### src/rtl/vend_payout_ctrl.sv
`default_nettype none
// ============================================================================
// Module      : vend_payout_ctrl
// Description : Payout controller that sits behind the vending FSM. It counts
//               pending item / dime / nickel dispenses, runs one motor at a
//               time in fixed priority (item > dime > nickel), confirms each
//               dispense with a sensor pulse and traps jams in a FAULT state
//               until software clears it.
// Revision    : 1.0 - initial release
// ----------------------------------------------------------------------------
// Build option: PAYOUT_GAP_EN - when defined, a GAP state keeps all motors off
//               for GAP_CYCLES cycles after each confirmed dispense.
// ----------------------------------------------------------------------------
// Ports
//   clk, rst                         clock, asynchronous active-high reset
//   vend_req, chg5_req, chg10_req    1-cycle dispense request strobes
//   item_done, nickel_done,          dispense-confirm sensor pulses
//   dime_done
//   clear_fault                      leave FAULT and flush pending counts
//   motor_item, motor_nickel,        motor enables (at most one high)
//   motor_dime
//   busy                             work pending or not in IDLE
//   fault, fault_code[1:0]           jam flag; 01 item, 10 dime, 11 nickel
// ============================================================================
module vend_payout_ctrl #(
  parameter int TIMEOUT_CYCLES = 1000,
  parameter int CNT_W          = 3,
  parameter int GAP_CYCLES     = 4
) (
  input  logic       clk,
  input  logic       rst,
  input  logic       vend_req,
  input  logic       chg5_req,
  input  logic       chg10_req,
  input  logic       item_done,
  input  logic       nickel_done,
  input  logic       dime_done,
  input  logic       clear_fault,
  output logic       motor_item,
  output logic       motor_nickel,
  output logic       motor_dime,
  output logic       busy,
  output logic       fault,
  output logic [1:0] fault_code
);

  typedef enum logic [2:0] {
    S_IDLE   = 3'd0,
    S_ITEM   = 3'd1,
    S_DIME   = 3'd2,
    S_NICKEL = 3'd3,
    S_FAULT  = 3'd4
`ifdef PAYOUT_GAP_EN
    ,
    S_GAP    = 3'd5
`endif
  } state_t;

  localparam logic [1:0]       CODE_NONE   = 2'b00;
  localparam logic [1:0]       CODE_ITEM   = 2'b01;
  localparam logic [1:0]       CODE_DIME   = 2'b10;
  localparam logic [1:0]       CODE_NICKEL = 2'b11;
  localparam logic [CNT_W-1:0] CNT_MAX     = '1;
  localparam logic [15:0]      TMO_LAST    = 16'(TIMEOUT_CYCLES - 1);

  // Where a confirmed dispense goes next.
`ifdef PAYOUT_GAP_EN
  localparam state_t S_AFTER_DONE = S_GAP;
`else
  localparam state_t S_AFTER_DONE = S_IDLE;
`endif

  state_t           state;
  state_t           state_nx;
  logic [1:0]       code_nx;
  logic [CNT_W-1:0] p_item;
  logic [CNT_W-1:0] p_dime;
  logic [CNT_W-1:0] p_nick;
  logic [15:0]      tmo_cnt;
  logic             tmo_hit;
  logic             item_ok;
  logic             dime_ok;
  logic             nick_ok;
  logic             flush;
  logic             in_motor_state;

  // A done pulse only counts when it matches the motor currently running.
  assign item_ok        = (state == S_ITEM)   && item_done;
  assign dime_ok        = (state == S_DIME)   && dime_done;
  assign nick_ok        = (state == S_NICKEL) && nickel_done;
  assign flush          = (state == S_FAULT)  && clear_fault;
  assign tmo_hit        = (tmo_cnt == TMO_LAST);
  assign in_motor_state = (state == S_ITEM) || (state == S_DIME) || (state == S_NICKEL);

  // Saturating up/down: a simultaneous strobe and confirm cancel out, and a
  // strobe into a full counter is dropped.
  function automatic logic [CNT_W-1:0] cnt_next(
    input logic [CNT_W-1:0] c,
    input logic             inc,
    input logic             dec
  );
    logic [CNT_W-1:0] r;
    r = c;
    if (inc && !dec && (c != CNT_MAX)) begin
      r = c + 1'b1;
    end else if (dec && !inc && (c != '0)) begin
      r = c - 1'b1;
    end
    return r;
  endfunction

`ifdef PAYOUT_GAP_EN
  localparam int             GAP_W    = (GAP_CYCLES > 1) ? $clog2(GAP_CYCLES) : 1;
  localparam logic [GAP_W-1:0] GAP_LAST = GAP_W'(GAP_CYCLES - 1);

  logic [GAP_W-1:0] gap_cnt;

  always_ff @(posedge clk or posedge rst) begin
    if (rst) begin
      gap_cnt <= '0;
    end else if (state == S_GAP) begin
      gap_cnt <= gap_cnt + 1'b1;
    end else begin
      gap_cnt <= '0;
    end
  end
`endif

  always_ff @(posedge clk or posedge rst) begin
    if (rst) begin
      state      <= S_IDLE;
      p_item     <= '0;
      p_dime     <= '0;
      p_nick     <= '0;
      tmo_cnt    <= '0;
      fault_code <= CODE_NONE;
    end else begin
      state      <= state_nx;
      fault_code <= code_nx;
      if (flush) begin
        p_item <= '0;
        p_dime <= '0;
        p_nick <= '0;
      end else begin
        p_item <= cnt_next(p_item, vend_req,  item_ok);
        p_dime <= cnt_next(p_dime, chg10_req, dime_ok);
        p_nick <= cnt_next(p_nick, chg5_req,  nick_ok);
      end
      // Motor states are only ever entered from a non-motor state, so
      // holding the counter at zero elsewhere clears it on entry.
      if (in_motor_state) begin
        tmo_cnt <= tmo_cnt + 16'd1;
      end else begin
        tmo_cnt <= '0;
      end
    end
  end

  always_comb begin
    state_nx = state;
    code_nx  = fault_code;
    case (state)
      S_IDLE: begin
        if (p_item != '0) begin
          state_nx = S_ITEM;
        end else if (p_dime != '0) begin
          state_nx = S_DIME;
        end else if (p_nick != '0) begin
          state_nx = S_NICKEL;
        end
      end
      // Done is tested before timeout so a confirm in the last cycle wins.
      S_ITEM: begin
        if (item_done) begin
          state_nx = S_AFTER_DONE;
        end else if (tmo_hit) begin
          state_nx = S_FAULT;
          code_nx  = CODE_ITEM;
        end
      end
      S_DIME: begin
        if (dime_done) begin
          state_nx = S_AFTER_DONE;
        end else if (tmo_hit) begin
          state_nx = S_FAULT;
          code_nx  = CODE_DIME;
        end
      end
      S_NICKEL: begin
        if (nickel_done) begin
          state_nx = S_AFTER_DONE;
        end else if (tmo_hit) begin
          state_nx = S_FAULT;
          code_nx  = CODE_NICKEL;
        end
      end
`ifdef PAYOUT_GAP_EN
      S_GAP: begin
        if (gap_cnt == GAP_LAST) begin
          state_nx = S_IDLE;
        end
      end
`endif
      S_FAULT: begin
        if (clear_fault) begin
          state_nx = S_IDLE;
          code_nx  = CODE_NONE;
        end
      end
      default: begin
        state_nx = S_IDLE;
      end
    endcase
  end

  // Moore outputs: decoded from state so reset drops motors asynchronously.
  assign motor_item   = (state == S_ITEM);
  assign motor_dime   = (state == S_DIME);
  assign motor_nickel = (state == S_NICKEL);
  assign fault        = (state == S_FAULT);
  assign busy         = (state != S_IDLE) || (p_item != '0) || (p_dime != '0) || (p_nick != '0);

endmodule
`default_nettype wire

### config.mk
export PLATFORM = asap7
export DESIGN_NAME = vend_payout_ctrl
export DESIGN_NICKNAME = d
export VERILOG_FILES = /design/src/rtl/vend_payout_ctrl.sv
export SDC_FILE = /design/constraint.sdc
export NUM_CORES = 1
export LEC_CHECK = 0
export ABC_CLOCK_PERIOD_IN_PS = 260
export BUFFER_PORTS_ARGS = -buffer_cell BUFx2_ASAP7_75t_R
export CELL_PAD_IN_SITES_DETAIL_PLACEMENT = 1
export CELL_PAD_IN_SITES_GLOBAL_PLACEMENT = 1
export CORE_MARGIN = 1
export CORE_UTILIZATION = 48
export CORNER = BC
export DETAILED_ROUTE_END_ITERATION = 8
export PLACE_DENSITY_LB_ADDON = 0.1
export SLEW_MARGIN = 20
export SYNTH_ARGS = -nofsm -noshare
export SYNTH_HDL_FRONTEND = slang
export SYNTH_SLANG_ARGS = --single-unit
### constraint.sdc
# times in ps, capacitances in fF
create_clock -name clk -period 260 [get_ports clk]
set_input_delay 39 -clock clk [delete_from_list [all_inputs] [get_ports clk]]
set_output_delay 39 -clock clk [all_outputs]
set_load 1 [all_outputs]
==> Yosys cells after proc, flatten, opt, wreduce, memory -nomap -nowiden <==
Index checks and enable logic that the tools add are counted.
{ "totals": {"reg_bits": 30, "inputBits": 9} }
{ "op_classes": {"addsub": 7, "eq_ne": 16, "mux": 27, "n_reduce_logical": 38} }
{ "ops": {"columns": ["cell", "n"], "rows": [
  ["3-bit two-way mux", 17],
  ["3-bit nonzero test", 7],
  ["16-bit by 1-bit adder with 16-bit output, second input constant", 1],
  ["16-bit by 10-bit equality test with 1-bit output, second input constant", 1],
  ["1-bit logical AND", 16],
  ["16-bit two-way mux", 1],
  ["3-bit one-hot mux with 5 select lines", 1],
  ["2-bit two-way mux", 7],
  ["3-bit by 1-bit adder with 3-bit output, second input constant", 3],
  ["3-bit inequality test, second input constant", 3],
  ["3-bit by 1-bit subtractor with 3-bit output, second input constant", 3],
  ["2-bit inequality test, second input constant", 4],
  ["2-bit one-hot mux with 4 select lines", 1],
  ["8-bit AND reduction", 1],
  ["3-bit by 2-bit equality test with 1-bit output, second input constant", 2],
  ["1-bit logical NOT", 6],
  ["2-bit by 1-bit inequality test with 1-bit output, second input constant", 3],
  ["1-bit logical OR", 5],
  ["4-bit inequality test, second input constant", 1],
  ["4-bit nonzero test", 1],
  ["3-bit by 1-bit equality test with 1-bit output, second input constant", 1],
  ["3-bit equality test, second input constant", 1],
  ["3-bit logical NOT", 1],
  ["2-bit AND reduction", 1]
]} }

==> Longest topological paths before layout <==
Gate-level depths: netlist of the first run.
{ "logic_depth": {"ltp_word": 7, "depth_mapped": 9, "ltp_nobuf": 8} }

==> Worst setup path after synthesis of the first run <==
OpenSTA, ideal clock, no wires.
{ "synth_timing": {"path_type": "register to register", "startpoint": "reg state[1]", "endpoint": "reg p_nick[2]", "setup_ps": 15.0, "arrival_ps": 214.1, "required_time_ps": 245.0, "setup_slack_ps": 30.9, "stages_incl_launch_ff": 10, "n_path_buf": 1, "period_less_slack_ps": 229.1, "cell_sequence": "DFFASRHQNx1 > BUFx2 > INVx1 > AND4x1 > OR2x2 > FAx1 > INVx1 > OA211x2 > OR3x1 > OAI21x1"} }
{ "synth_via": {"elab_chain_cells": 7} }
{ "synth_rtl": {"columns": ["item", "line_no", "rtl"], "rows": [
  ["from (decl)", "73", "state_t state;"],
  ["from (signal assigned)", "138", "state <= state_nx;"],
  ["3-bit by 2-bit equality test with 1-bit output", "90", "assign nick_ok = (state == S_NICKEL) && nickel_done;"],
  ["1-bit logical AND", "90", null],
  ["1-bit logical NOT", "104", "if (inc && !dec && (c != CNT_MAX)) begin"],
  ["1-bit logical AND (2 in series)", "104", null],
  ["3-bit two-way mux", "104", null],
  ["3-bit two-way mux", "140", "if (flush) begin"],
  ["to (signal assigned)", "147", "p_nick <= cnt_next(p_nick, chg5_req, nick_ok);"],
  ["to (decl)", "78", "logic [CNT_W-1:0] p_nick;"]
]} }
Parallel ways exist; a longest one is shown, timed or not.
A chain may end at the register's enable or synchronous reset.

==> Worst setup path in the final report of the first run <==
{ "layout_timing": {"startpoint": "reg p_item[0]", "endpoint": "out busy"} }
{ "layout_via": {"elab_chain_cells": 4} }
{ "layout_rtl": {"columns": ["item", "line_no", "rtl"], "rows": [
  ["from (decl)", "76", "logic [CNT_W-1:0] p_item;"],
  ["from (signal assigned)", "145", "p_item <= cnt_next(p_item, vend_req, item_ok);"],
  ["3-bit nonzero test", "221", "assign busy = (state != S_IDLE) || (p_item != '0) || (p_dime != '0) || (p_nick != '0);"],
  ["1-bit logical OR (3 in series)", "221", null],
  ["to (decl)", "42", "output logic busy,"]
]} }
Every way passes these cells.

==> summary by stage, run 1 <==
Place
The congestion estimate from routability-driven global placement came to 0.5590. The placement-stage worst setup slack is 42.19 ps. The HPWL after detailed placement is 415.2 µm.

The count of port buffers added during placement is 15.

Clock tree
The clock tree buffer depth is 2. The later pin in the worst-skew pair is clocked with a latency of approximately 37 ps. The number of CTS-inserted buffers is 5.

TritonCTS built the clock tree. The cell at the root of the clock tree is BUFx2_ASAP7_75t_R. The total of hold buffers inserted after clock tree synthesis is 0. The clock-pin slew reported for the worst setup and hold paths after clock tree synthesis is 22 ps. The post-cts resize count is 0. The sink count of the clock tree is 30.

Post-CTS timing repair inserted 0 buffers for setup. The H-tree level count is 2.

STA
The total setup violations reported at the end of the flow is 0. Adding up every negative setup slack in the final design gives 0 ps. The part of the cycle the worst path needs is 89.19%.

The maximum frequency from static timing analysis is 4312 MHz. The relative slew slack is a little under 80%. The count of final hold-check violations was 0. Setup repair after global routing left no endpoint under its margin. For the finished layout, the period the worst path requires is 231.9 ps. The clock tree skew after final layout is 2.857 ps. For the pin with the worst max-slew slack, the measured transition is between 70 and 80 ps. The number of max-slew violations in the final report is 0. The slack of the critical path is 28.10 ps.

Final layout
The number of nets in the finished design is 270. Cells with a size suffix above 1 make up roughly a quarter of the layout. 0 antenna diodes ended up in the layout.

In the final layout, the multi-input gates occupy 15.43 µm². The total area of sequential cells is about 11 µm². The number of filler instances in the final layout is 443. The area growth from synthesis to layout is 16.81%.

Synth
The count of distinct cell types in the synthesized netlist is 30. The post-synthesis cell count is 208. For this run, the number of Yosys warnings is 1.

For this run, the leading register cell type out of synthesis is DFFASRHQNx1_ASAP7_75t_R. The async set-or-reset flop fraction in the synthesized netlist is 100.0%. The register area share after synthesis is between 40% and 50%. The post-synthesis instance area is 28.27 µm². The flip-flop and latch count after synthesis is 30. The average cell area after synthesis is 0.1359 µm².

Route
The total DRC errors in the routed layout is 0. The count of antenna-violating nets left after detailed routing is 0. After detailed routing, the total wire length is 559 µm. The number of iterations in the first detailed-routing pass is 3. The violation count after the first detailed-route iteration is 63. For this block, the via count after detailed routing is 2150. The via density per instance is ~7. After detailed routing, the average wire length per cell comes to 1.769 µm.

GRT
The via count of the first global-routing pass was 2006. Entering global routing, the biggest net connects 31 pins. For this run the aggregate overflow at the end of global routing stands at 0. The total global routing track utilization is under 10%.

The first global-routing pass estimated 918 µm of wire.

Power and ir drop
The cell area power density is ~18000 nW/µm². The maximum vdd ir drop is 0.003002 V. For this design the static power due to leakage is 16.84 nW.

Die
The initial utilization of the core area, before any placement, comes to between 40% and 50%. The die covers 93.59 µm². The boundary pin count is 16. The total area inside the core boundary comes to roughly 58 µm². The number of rows created at floorplan is 28.

In this run the horizontal extent of the chip is 9.674 µm. The die height is 9.674 µm.

Critical path
For flop-to-flop paths, the worst setup slack is around 38 ps. Data on the critical path is required at its endpoint by roughly 220 ps. The top fanout value on the critical path is 6.

STA puts the critical path data arrival time at 193 ps. The critical path startpoint category is a flip-flop. The category of the critical setup timing path is reg2out. The endpoint kind of the worst setup timing path is a primary output.

Run status
The run finished with clean final reports.

Run
The number of maximum-capacitance constraint violations is 0.

Hold path
The path type of the worst min-delay path is in2reg.
kinds of logic after synthesis:
family                   after synthesis  synth area share (%)
flip-flops                            30                 40.23
adder cells (fa/ha/maj)                1                0.7220
buffers and inverters                 29                 5.054
AO/OA/AOI/OAI                         40                 17.43
other                                  1                0.1547
AND/OR/NAND/NOR                      102                 33.57
XOR/XNOR                               5                 2.837
path summary, 6_finish.rpt:
check,from,cells past startpoint,end
hold / removal,clear_fault,3,state[2]$_DFFE_PP0P_
setup reg to reg,state[0]$_DFFE_PP0P_,8,p_nick[2]$_DFFE_PP0P_
max in group asynchronous,rst,3,tmo_cnt[7]$_DFF_PP0_
min in group asynchronous,rst,3,p_dime[2]$_DFFE_PP0P_
setup / recovery,p_item[0]$_DFFE_PP0P_,4,busy
hold reg to reg,fault_code[1]$_DFFE_PP0P_,1,fault_code[1]$_DFFE_PP0P_
area by class of cell:
class | instances | share of cell area (%)
multi-input cells | 148 | 46.71
clock buffers | 6 | 1.634
clock inverters | 1 | 0.2208
repair buffers | 21 | 4.901
well taps | 56 | 4.945
inverters | 24 | 3.179
flip-flops and latches | 30 | 34.44
tie cells | 30 | 3.974
placed cells by master (no fill, tap or decap), types with 5 or more instances in the layout:
cell type	synthesis	layout
OR4x1_ASAP7_75t_R	8	8
BUFx2_ASAP7_75t_R	4	20
AND2x2_ASAP7_75t_R	12	12
OR3x1_ASAP7_75t_R	18	18
OA21x2_ASAP7_75t_R	5	5
AND3x1_ASAP7_75t_R	22	22
AO21x1_ASAP7_75t_R	7	7
TIEHIx1_ASAP7_75t_R	1	30
AND4x1_ASAP7_75t_R	10	10
INVx1_ASAP7_75t_R	24	24
BUFx3_ASAP7_75t_R	1	6
DFFASRHQNx1_ASAP7_75t_R	30	30
OAI21x1_ASAP7_75t_R	9	9
OR2x2_ASAP7_75t_R	5	5
OA211x2_ASAP7_75t_R	5	5
NAND2x1_ASAP7_75t_R	15	15
synthesized netlist by cell type, drive strengths merged, types with 2 or more instances:
master | n | area share (%)
AND2 | 13 | 4.2
AND3 | 22 | 6.8
AND4 | 10 | 3.6
AND5 | 4 | 1.7
AO21 | 7 | 2.2
AO22 | 3 | 1.4
AO31 | 3 | 2.5
AOI21 | 4 | 1.7
BUF | 5 | 1.3
DFFASRHQN | 30 | 40
INV | 24 | 3.7
NAND2 | 15 | 4.6
NOR2 | 4 | 1.2
OA21 | 5 | 1.8
OA211 | 5 | 2.1
OAI21 | 9 | 3.7
OAI22 | 2 | 1.0
OR2 | 5 | 1.5
OR3 | 18 | 5.6
OR4 | 8 | 2.9
OR5 | 2 | 0.83
XOR2 | 4 | 2.3
where the power goes:
group | internal [mW] | switching, mW | total [mW]
Combinational | 0.126 | 0.132 | 0.258
Clock | 0.0452 | 0.0612 | 0.106
Sequential | 0.171 | 0.0583 | 0.229
flip-flops by register name (all words and copies together), names as in the netlist:
name,cells
p_item,3
state,3
fault_code,2
p_nick,3
p_dime,3
tmo_cnt,16
stage by stage:
| stage | util, % | hold WS [ps] | instances | power (mW) | instance area, µm² |
|---|---|---|---|---|---|
| 2_1_floorplan | - | 37.22 | 237 | 0.4576 | 29.54 |
| 3_3_place_gp | 56.31 | 38.49 | 309 | 0.4888 | 32.41 |
| 3_5_place_dp | 56.31 | 39.20 | 309 | 0.4905 | 32.41 |
| 4_1_cts | 57.37 | 21.92 | 316 | 0.5961 | 33.02 |
| 5_1_grt | 57.37 | 21.38 | 316 | 0.6180 | 33.02 |
| 6_report | 57.37 | 22.18 | 316 | 0.5935 | 33.02 |
worst max-delay path, cell delays in order (launching register included):
cell and delay [ps]:
DFFASRHQNx1_ASAP7_75t_R 61, AND3x1_ASAP7_75t_R 32, AND4x1_ASAP7_75t_R 28, NAND2x1_ASAP7_75t_R 16
BUFx2_ASAP7_75t_R 19
metal layers:
layer	wire (µm)	GRT usage (%)
M2	241	19.36
M3	275	15.46
M4	32	2.117
M5	9	1.597
M6	0	0
M7	0	0
(Power assumes the default switching activity.)
==> run 2, diff against run 1 <==
--- a/config.mk
+++ b/config.mk
@@ -5,6 +5,7 @@
 export SDC_FILE = /design/constraint.sdc
 export NUM_CORES = 1
 export LEC_CHECK = 0
+export ABC_AREA = 1
 export ABC_CLOCK_PERIOD_IN_PS = 260
 export BUFFER_PORTS_ARGS = -buffer_cell BUFx2_ASAP7_75t_R
 export CELL_PAD_IN_SITES_DETAIL_PLACEMENT = 1
==> run 2 against run 1 <==
  * Maximum frequency down 2.5%
  * Sequential power is 17% higher
  * Worst setup slack worse by 5.9 ps
  * Register-to-register slack worse by 4 ps
  * Sequential cell count unchanged
  * Power up 53%
==> summary by stage, run 2 <==
Run status
Result of the run: finished, final reports clean (unchanged).

Route
The number of iterations in the first detailed-routing pass is 3 (unchanged). The total DRC errors in the routed layout is 0 (unchanged). The total length of routed wires is 560 µm (was 559 µm). The count of vias placed by the detailed router is 2178 (was 2150).

The violation count after the first detailed-route iteration is 17 (was 63). The count of antenna-violating nets left after detailed routing was 0 (unchanged). The via density per instance is 5.839 (was 6.804). The average wire length per cell after detail routing came to 1.501 µm (was 1.769 µm).

Clock tree
The buffer count from post-CTS setup fixing is 0 (unchanged). The sink count of the clock tree is 30 (unchanged). The cell at the root of the clock tree is BUFx2_ASAP7_75t_R (unchanged). The clock tree buffer depth was 2 (unchanged).

The number of CTS-inserted buffers is 5 (unchanged). The clock-pin slew reported for the worst setup and hold paths after clock tree synthesis is 23 ps (was 22 ps). The CTS tree is done (unchanged). The H-tree level count is 2 (unchanged). The clock insertion delay at the later pin of the skew report is 37 ps (about the same).

Place
The placement-stage worst setup slack is 34.91 ps (was 42.19 ps). The final weighted congestion in routability-driven placement came to 0.5448 (was 0.5590). The total placed instance area is 36.80 µm² (was 32.41 µm²).

The detailed placement HPWL is 455.7 µm (was 415.2 µm). The count of port buffers added during placement is 15 (unchanged).

Final layout
The total area of multi-input combinational cells is 19.19 µm² (was 15.43 µm²). The number of antenna repair diodes came to 0 (unchanged). The number of filler instances in the final layout came to 542 (was 443). The register with the most flip-flops is tmo_cnt (unchanged). The total area of sequential cells is 11.37 µm² (unchanged). The number of nets in the finished design is 322 (was 270). The post-layout instance area is 37.73 µm² (was 33.02 µm²). The most common cell after layout, fill and taps aside is NAND2x1_ASAP7_75t_R. The growth of design area from synthesis to finish was 13.51% (was 16.81%). The fraction of layout cells with a size suffix above 1 is 19.49% (was 24.62%). Commonest cells after routing, fill and taps aside: NAND2x1_ASAP7_75t_R (44), INVx1_ASAP7_75t_R (37), DFFASRHQNx1_ASAP7_75t_R (30), TIEHIx1_ASAP7_75t_R (30), NOR2x1_ASAP7_75t_R (25) (was DFFASRHQNx1_ASAP7_75t_R (30), TIEHIx1_ASAP7_75t_R (30), INVx1_ASAP7_75t_R (24), AND3x1_ASAP7_75t_R (22), BUFx2_ASAP7_75t_R (20)). The flip-flop count of the largest register, all copies and words added is 16 (unchanged).

The final core area utilization is 56.38% (was 57.37%).

STA
The relative slew slack is 78.19% (was 77.53%). The number of max-slew violations in the final report is 0 (unchanged). The summed negative setup slack over all endpoints is 0 ps (unchanged). The part of the cycle the worst path needs is 91.48% (was 89.19%). The time the final worst path needs with I/O delays and setup is 237.8 ps (was 231.9 ps). The total setup violations reported at the end of the flow was 0 (unchanged). The clock tree skew after final layout is 3.058 ps (was 2.857 ps). Setup repair after global routing missed its margin: false (unchanged). The actual slew at the worst max-slew pin is 69.79 ps (was 71.91 ps). The maximum frequency from static timing analysis is 4205 MHz (was 4312 MHz). The count of final hold-check violations was 0 (unchanged). The slack of the critical path came to 22.16 ps (was 28.10 ps).

Synth
The flip-flop and latch count after synthesis is 30 (unchanged). The post-synthesis instance area was 33.24 µm² (was 28.27 µm²). The register area share after synthesis was 34.21% (was 40.23%). The async set-or-reset flop fraction in the synthesized netlist was 100.0% (unchanged). The post-synthesis cell count was 265 (was 208).

The number of warnings printed during yosys synthesis was 1 (unchanged). The fraction of post-synthesis cell area in the top cell type by area is 34.21% (was 40.23%). The count of distinct cell types in the synthesized netlist was 27 (was 30). Top cells by instance count after synthesis: NAND2x1_ASAP7_75t_R (44), INVx1_ASAP7_75t_R (37), DFFASRHQNx1_ASAP7_75t_R (30) (was DFFASRHQNx1_ASAP7_75t_R (30), INVx1_ASAP7_75t_R (24), AND3x1_ASAP7_75t_R (22)).

The most frequent cell after synthesis is NAND2x1_ASAP7_75t_R (was DFFASRHQNx1_ASAP7_75t_R). The cell type contributing the most total cell area after synthesis is DFFASRHQNx1_ASAP7_75t_R (unchanged). The dominant synthesized flop cell is DFFASRHQNx1_ASAP7_75t_R (unchanged). Ranking of synthesized cells by area: DFFASRHQNx1_ASAP7_75t_R (34%), NAND2x1_ASAP7_75t_R (12%), AOI21x1_ASAP7_75t_R (7.4%), OAI21x1_ASAP7_75t_R (7.0%), NOR2x1_ASAP7_75t_R (6.6%) (was DFFASRHQNx1_ASAP7_75t_R (40%), AND3x1_ASAP7_75t_R (6.8%), OR3x1_ASAP7_75t_R (5.6%), NAND2x1_ASAP7_75t_R (4.6%), AND2x2_ASAP7_75t_R (3.7%)).

The average cell area after synthesis is 0.1254 µm² (was 0.1359 µm²).

Hold path
The path type of the worst min-delay path is in2async (was in2reg).

GRT
The wire length of the first global-routing pass was 977 µm (was 918 µm). The via count of the first global-routing pass is 2211 (was 2006). The total grt overflow was 0 (unchanged). The pin count of the biggest net entering global routing is 29 (was 31). The total global routing track utilization is 6.948% (was 7.909%).

Die
The initial standard-cell utilization of the core was 49.67% (was 49.11%). The core region area was 66.92 µm² (was 57.56 µm²). The chip width came to 10.32 µm (was 9.674 µm). The boundary pin count is 16 (unchanged). The die height is 10.32 µm (was 9.674 µm). The die area is 106.5 µm² (was 93.59 µm²). The number of rows created at floorplan is 30 (was 28).

Critical path
The worst path required time came to 221 ps (about the same). The critical path startpoint category is a flip-flop (unchanged). The endpoint kind of the worst setup timing path is a primary output (unchanged). The top fanout value on the critical path was 6 (unchanged). The category of the critical setup timing path was reg2out (unchanged). The data arrival time at the worst-slack endpoint is 199 ps (was 193 ps).

Power and ir drop
The maximum vdd ir drop came to 0.003930 V (was 0.003002 V). The cell area power density was 24030 nW/µm² (was 17970 nW/µm²). The reported leakage power is 18.79 nW (was 16.84 nW).

Run
The number of maximum-capacitance constraint violations is 0 (unchanged).
run 2: cell types whose count changed after synthesis, sizes merged, moves of 9 or more:
cell	previous run	this run
NAND3	1	11
OAI21	9	20
AND4	10	1
NOR2	4	30
INV	24	41
OR3	18	0
AOI21	4	21
NAND2	15	46
run 2: stage by stage:
step,total power [mW],instances,hold WS [ps]
2_1_floorplan,0.7398,294,38.47
3_3_place_gp,0.7730,364,39.98
3_5_place_dp,0.7771,364,40.03
4_1_cts,0.9140,373,7.593
5_1_grt,0.9447,373,6.888
6_report,0.9067,373,8.190
run 2: final cells by class:
type / count / share of cell area (%)
clock buffers: 7 / 2.048
repair buffers: 18 / 3.555
inverters: 41 / 5.062
multi-input cells: 186 / 50.85
flip-flops and latches: 30 / 30.14
tie cells: 30 / 3.478
clock inverters: 1 / 0.2318
well taps: 60 / 4.637
run 2: where the power goes:
group	internal [mW]	leakage, nW	switching, mW
combinational	0.198	14.9	0.305
sequential	0.192	3.19	0.0758
clock	0.0714	0.663	0.0653
total	0.461	18.8	0.446
run 2: what timing repair did:
action	CTS	global route
gates resized for setup	0	0
hold endpoints to repair	2	0
setup endpoints to repair	0	0
hold buffers	1	0
run 2: final timing paths:
path	endpoint	cells after the start	startpoint	slack [ps]
min in group clk	state[2]$_DFFE_PP0P_	4	clear_fault	27
min	p_nick[2]$_DFFE_PP0P_	3	rst	8
max	busy	6	p_dime[0]$_DFFE_PP0P_	22
max in group asynchronous	p_dime[1]$_DFFE_PP0P_	4	rst	198
min reg2reg	tmo_cnt[9]$_DFF_PP0_	1	tmo_cnt[9]$_DFF_PP0_	40
max reg2reg	p_nick[2]$_DFFE_PP0P_	7	state[2]$_DFFE_PP0P_	34
run 2: logic make-up after synthesis:
kind of cell | synth area share [%]
XOR/XNOR | 0.4825
adder cells (fa/ha/maj) | 1.009
buffers and inverters | 7.939
other | 0.1316
flip-flops | 34.21
AND/OR/NAND/NOR | 37.89
AO/OA/AOI/OAI | 18.33
run 2: layer usage:
metal,global-route usage (%),wire length (µm)
M5,1.791,11
M4,1.684,22
M3,15.06,306
M2,14.92,219
M6,0,0
M7,0,0
run 2: critical path, cell delays in order, from the launching register on:
cell,delay (ps)
DFFASRHQNx1_ASAP7_75t_R,64
AND2x2_ASAP7_75t_R,26
NAND2x1_ASAP7_75t_R,14
INVx1_ASAP7_75t_R,10
NAND2x1_ASAP7_75t_R,13
OR2x2_ASAP7_75t_R,19
BUFx2_ASAP7_75t_R,14
